## src/rtl/fetch_queue_n.sv

```systemverilog
// Instruction-fetch front end: line-aligned fetch requests feed a circular queue of
// PC-tagged instructions presented in order to decode; redirects flush and re-steer.
module fetch_queue_n #(
   parameter int XLEN        = 32,
   parameter int FETCH_WIDTH = 2,
   parameter int LINE_INSTS  = 2,
   parameter int DEPTH       = 16
) (
   input  logic                               clk,
   input  logic                               reset,
   input  logic                               redirect_valid_i,
   input  logic [XLEN-1:0]                    redirect_pc_i,
   input  logic [$clog2(FETCH_WIDTH+1)-1:0]   consume_cnt_i,
   output logic                               mem_req_valid_o,
   output logic [XLEN-1:0]                    mem_req_addr_o,
   input  logic                               mem_req_ready_i,
   input  logic                               mem_resp_valid_i,
   input  logic [32*LINE_INSTS-1:0]           mem_resp_data_i,
   output logic [FETCH_WIDTH-1:0]             out_valid_o,
   output logic [FETCH_WIDTH*32-1:0]          out_inst_o,
   output logic [FETCH_WIDTH*XLEN-1:0]        out_pc_o,
   output logic [FETCH_WIDTH*XLEN-1:0]        out_npc_o,
   output logic [$clog2(DEPTH+1)-1:0]         count_o
);

   localparam int LINE_BYTES = LINE_INSTS * 4;
   localparam int PW         = $clog2(DEPTH);
   localparam int CW         = $clog2(DEPTH + 1);
   localparam int NW         = $clog2(FETCH_WIDTH + 1);
   localparam int SW         = (LINE_INSTS > 1) ? $clog2(LINE_INSTS) : 1;

   logic [31:0]      r_inst [DEPTH];
   logic [XLEN-1:0]  r_pc   [DEPTH];
   logic [PW-1:0]    r_head;
   logic [PW-1:0]    r_tail;
   logic [CW-1:0]    r_count;
   logic [XLEN-1:0]  r_fetch_pc;
   logic [SW-1:0]    r_skip;
   logic             r_outstanding;
   logic             r_epoch;
   logic             r_req_epoch;

   logic [XLEN-1:0]  w_line_addr;
   logic             w_space_ok;
   logic             w_req_valid;
   logic             w_fire;
   logic             w_resp;
   logic             w_write;
   logic [CW-1:0]    w_nwritten;
   logic [CW-1:0]    w_consumed;
   logic [SW-1:0]    w_redir_skip;
   logic [NW-1:0]    w_avail;
   logic [PW-1:0]    w_wr_idx [LINE_INSTS];
   logic             w_wr_en  [LINE_INSTS];
   logic [PW-1:0]    w_rd_idx [FETCH_WIDTH];

   assign w_line_addr  = r_fetch_pc & ~XLEN'(LINE_BYTES - 1);
   // Space check uses registered count only, so a same-cycle consume never enables a request.
   assign w_space_ok   = (DEPTH - int'(r_count)) >= LINE_INSTS;
   assign w_req_valid  = !reset && !r_outstanding && !redirect_valid_i && w_space_ok;
   assign w_fire       = w_req_valid && mem_req_ready_i;
   assign w_resp       = mem_resp_valid_i && r_outstanding;
   assign w_write      = !reset && w_resp && (r_req_epoch == r_epoch) && !redirect_valid_i;
   assign w_nwritten   = CW'(LINE_INSTS) - CW'(r_skip);
   assign w_consumed   = CW'(consume_cnt_i);
   assign w_redir_skip = (LINE_INSTS > 1) ? SW'(redirect_pc_i >> 2) : '0;
   assign w_avail      = (r_count >= CW'(FETCH_WIDTH)) ? NW'(FETCH_WIDTH) : NW'(r_count);

   assign mem_req_valid_o = w_req_valid;
   assign mem_req_addr_o  = w_line_addr;
   assign count_o         = r_count;

   always_ff @(posedge clk) begin
      if (reset) begin
         r_head        <= '0;
         r_tail        <= '0;
         r_count       <= '0;
         r_fetch_pc    <= '0;
         r_skip        <= '0;
         r_outstanding <= 1'b0;
         r_epoch       <= 1'b0;
         r_req_epoch   <= 1'b0;
      end else begin
         if (w_fire) begin
            r_outstanding <= 1'b1;
            r_req_epoch   <= r_epoch;
         end else if (w_resp) begin
            r_outstanding <= 1'b0;
         end

         if (redirect_valid_i) begin
            r_head     <= '0;
            r_tail     <= '0;
            r_count    <= '0;
            r_epoch    <= ~r_epoch;
            r_fetch_pc <= redirect_pc_i;
            r_skip     <= w_redir_skip;
         end else begin
            r_head <= r_head + PW'(consume_cnt_i);
            if (w_write) begin
               r_tail     <= r_tail + PW'(w_nwritten);
               r_count    <= r_count + w_nwritten - w_consumed;
               r_fetch_pc <= r_fetch_pc + XLEN'(LINE_BYTES);
               r_skip     <= '0;
            end else begin
               r_count <= r_count - w_consumed;
            end
         end
      end
   end

   // Instruction k of the line lands at tail + (k - skip); slots below skip are not written.
   always_comb begin
      for (int unsigned k = 0; k < LINE_INSTS; k++) begin
         w_wr_idx[k] = r_tail + PW'(k) - PW'(r_skip);
         w_wr_en[k]  = w_write && (SW'(k) >= r_skip);
      end
   end

   always_ff @(posedge clk) begin
      for (int unsigned k = 0; k < LINE_INSTS; k++) begin
         if (w_wr_en[k]) begin
            r_inst[w_wr_idx[k]] <= mem_resp_data_i[32*k +: 32];
            r_pc[w_wr_idx[k]]   <= w_line_addr + XLEN'(4 * k);
         end
      end
   end

   always_comb begin
      out_valid_o = '0;
      out_inst_o  = '0;
      out_pc_o    = '0;
      out_npc_o   = '0;
      for (int unsigned i = 0; i < FETCH_WIDTH; i++) begin
         w_rd_idx[i]                = r_head + PW'(i);
         out_valid_o[i]             = r_count > CW'(i);
         out_inst_o[32*i +: 32]     = r_inst[w_rd_idx[i]];
         out_pc_o[XLEN*i +: XLEN]   = r_pc[w_rd_idx[i]];
         out_npc_o[XLEN*i +: XLEN]  = r_pc[w_rd_idx[i]] + XLEN'(4);
      end
   end

   a_consume_le_valid: assert property (@(posedge clk) disable iff (reset)
      consume_cnt_i <= w_avail);

endmodule

```

## config.mk

```make
export PLATFORM = asap7
export DESIGN_NAME = fetch_queue_n
export DESIGN_NICKNAME = d
export VERILOG_FILES = /design/src/rtl/fetch_queue_n.sv
export SDC_FILE = /design/constraint.sdc
export NUM_CORES = 2
export LEC_CHECK = 0
export BUFFER_PORTS_ARGS = -buffer_cell BUFx2_ASAP7_75t_R
export CORE_MARGIN = 2
export CORE_UTILIZATION = 23
export CORNER = BC
export DETAILED_ROUTE_END_ITERATION = 8
export GPL_ROUTABILITY_DRIVEN = 0
export HOLD_SLACK_MARGIN = 2.0
export PLACE_DENSITY = 0.48
export SETUP_SLACK_MARGIN = 20.0
export SLEW_MARGIN = 0
export SYNTH_ARGS = -nofsm -noshare
export SYNTH_HDL_FRONTEND = slang
export SYNTH_SLANG_ARGS = --single-unit
export TNS_END_PERCENT = 20
```

## constraint.sdc

```tcl
# times in ps, capacitances in fF
create_clock -name clk -period 490 [get_ports clk]
set_clock_uncertainty 20 [all_clocks]
set_input_delay 49 -clock clk [delete_from_list [all_inputs] [get_ports clk]]
set_output_delay 49 -clock clk [all_outputs]
set_load 0.5 [all_outputs]
```

==> impl_metrics.toml <==
[status]
status = "finished, violations left"
failed_checks = "negative setup slack"

[sta]
whs_ps = 17.9
max_slew.worst_pin.slew_ps = 302
fin_ws_ps = -52.5
slew_violations = 0
period_share_pct = 111
fmax_ghz = 1.84
setup_tns_ps = -2479
rsz0062_at_grt = "true"
relSlewSlack_pct = 5.74
setup_viol = 100
finalHoldViolCount = 0
period_needed_ps = 543

[synth]
synthTopCellsByCount = "NAND2x1 (1130), DFFHQNx1 (1038), AO21x1 (970)"
syn_inst = 8204
netlist_area_um2 = 965
synth_top_area_share_pct = 31.4
synth-async-reset-ratio_pct = 0
ys_seq_area_share_pct = 31.4
synthTopCellsByArea = "DFFHQNx1 (31%), NAND2x1 (10%), OA21x2 (9.7%), AO21x1 (8.8%), OA211x2 (7.2%)"
yosys.area.top_type = "DFFHQNx1"
netlist-cell-type-count = 47
yosysMostFrequentCell = "NAND2x1"
synth.avg_cell_area_um2 = 0.118
synth_flop_cell = "DFFHQNx1"
ys_warn_count = 1
ys_ff_latch = 1038

[placed_design]
hpwl_mm = 23.3
port_buffers = 321

[floorplanning]
io_pins = 335
initial_core_util_pct = 23.1
die_area_mm2 = 0.00473
fp.coreArea_mm2 = 0.00417
die_w_um = 68.8
die_h_um = 68.8
rows = 239

[global_routing]
grt_usage_pct = 9.26
grt_pass1_wl_mm = 51.7
grt_max_degree = 107
overflow = 0
grt_pass1_vias = 71100

[setup_path]
critPathLaunchType = "flop"
required_ps = 421
reg2reg_to = "r_pc[13][22]$_DFFE_PP_"
worst-r2r-cell-count = 9
worstSetupPathType = "flop to output port"
cp_slowest_cell = "DFFHQNx3"
cpPeakStageDelay_ps = 53
cp-end-kind = "output port"
cpMostUsedCell = "BUFx6f"
cp_cell_sequence = "BUFx6f > BUFx12f > INVx8 > BUFx6f > BUFx10 > NAND2x2 > AO21x1 > AND4x1 > OA22x2 > AND3x1 > AND3x4 > BUFx12f > BUFx6f > BUFx6f > XOR2x2 > BUFx3"
reg2reg_slack_ps = 37
cp_max_fo = 46
cp.arrival_ps = 474
regToRegStartpoint = "r_skip$_SDFFE_PP0P_"

[drt]
dr.pass1.iters = 5
via_count = 85800
route.m3.wl_mm = 18.7
routed_via_density = 9.11
m2_length_mm = 14.7
wl_per_cell_um = 4.15
drc = 0
drt_iter0_markers = 2009
antenna_left = 0
route.m4.wl_mm = 4.71
wl_mm = 39.1

[cts]
clk_latency_ps = 90
root_buffer = "BUFx16f"
cts_tree = "done"
path_clk_slew_ps = 17
h-tree-depth = 2
cts_made_buffers = 59
ctsLongestPathBuffers = 3
cts.sinks = 1038

[worst_hold_path]
hold_end = "r_head[1]$_SDFF_PP0_"
worstHoldStart = "redirect_valid_i"
hold_depth = 7
hold_class = "input port to flop"

[power]
power_mw = 8.72
power_density_mw_per_mm2 = 8100
peakVddDrop_uv = 5270
power_leakage_nw = 817

[job]
max-cap-violations = 0

[cells_and_area]
drive_above_1_share_pct = 41.0
syn_to_final_growth_pct = 11.6
diodes = 0
utilization_pct = 25.8
final_nets = 8762
critical path, delay by kind of cell (launching register included):
family,cells,cell delay [ps]
AOI/OAI and AO/OA,2,41
buffers and inverters,9,126
xor gates and xnor gates,1,23
and+or+nand+nor,4,100
DFF,1,53
registers in the layout, indices dropped and copies added (netlist names):
signal,cells
count_o,5
r_epoch,1
r_fetch_pc,29
r_head,4
r_inst,512
r_outstanding,1
r_pc,480
r_req_epoch,1
r_skip,1
r_tail,4
where the power goes:
part           internal (mW)  switching, mW
logic                   1.08          0.873
clock network           1.99           1.32
registers               3.35          0.106
total                   6.42           2.30
cell families (layout without fill, tap and decap cells):
logic type | after synthesis | in the layout | share of synthesized area, %
AOI/OAI and AO/OA | 3179 | 3179 | 35.7
and+or+nand+nor | 2425 | 2426 | 22.2
buffers and inverters | 1497 | 1982 | 9.64
DFF | 1038 | 1038 | 31.4
xor gates and xnor gates | 58 | 59 | 0.965
adders and majority gates | 6 | 6 | 0.112
other | 1 | 11 | 0.00453
worst max-delay path by stage:
stage                     depth (start not counted)             to                 start
after detailed placement                         11  out_npc_o[55]  r_head[2]$_SDFF_PP0_
after global routing                             13  out_npc_o[25]  r_head[1]$_SDFF_PP0_
after floorplan                                  12  out_npc_o[60]  r_head[1]$_SDFF_PP0_
final                                            16  out_npc_o[48]  r_head[0]$_SDFF_PP0_
after CTS                                        12  out_npc_o[63]  r_head[1]$_SDFF_PP0_
after global placement                           11  out_npc_o[55]  r_head[2]$_SDFF_PP0_
cell type report:
cell class | count | area [µm²]
tap | 719 | 21.0
sequential | 1038 | 303
inverter | 588 | 25.9
tie | 11 | 0.481
multi-input combinational | 5670 | 573
clock buffer | 92 | 32.1
fill | 18200 | 3100
timing repair buffer | 1287 | 119
clock inverter | 15 | 2.67
cell usage in the layout (no fill, tap or decap), types with 45 or more instances in the layout:
cell	n
AO21x1	961
OA22x2	85
OAI21x1	73
OR2x2	84
OAI22x1	76
BUFx2	849
INVx1	584
AO32x1	77
DFFHQNx1	1034
AO22x1	48
AND3x1	241
OA211x2	595
BUFx24	65
NAND2x1	1116
BUFx6f	98
OA21x2	914
AOI21x1	106
AO221x1	135
NOR2x1	330
BUFx12f	45
BUFx3	251
OR3x1	248
AND2x2	287
timing repair:
item / in CTS / in global routing
gates resized for setup: 175 / 92
endpoints found under the hold margin: 551 / 0
hold buffers: 545 / 0
setup buffers: 71 / 31
endpoints found under the setup margin: 120 / 120
cloned: 19 / 16
pin swaps: 112 / 101
stage by stage:
step / worst slack, ps / std cells / area, µm²
floorplan: 103 / 8214 / 966
global placement: 19.2 / 8630 / 975
detailed placement: 20.4 / 8630 / 975
CTS: -47.6 / 9372 / 1070
global route: -70.7 / 9420 / 1080
finish: -52.5 / 9420 / 1080
routing by layer:
layer  part of all wire [%]  vias to the layer above  GRT usage [%]
M7                   0.0026                        -              0
M6                    0.033                        2              0
M5                      2.5                       16           1.47
M4                       12                      624           2.88
M3                       48                     6907           19.1
M2                       38                    49000           21.4
M1                        -                    29300              -
Power figures use the tool's default switching activity.
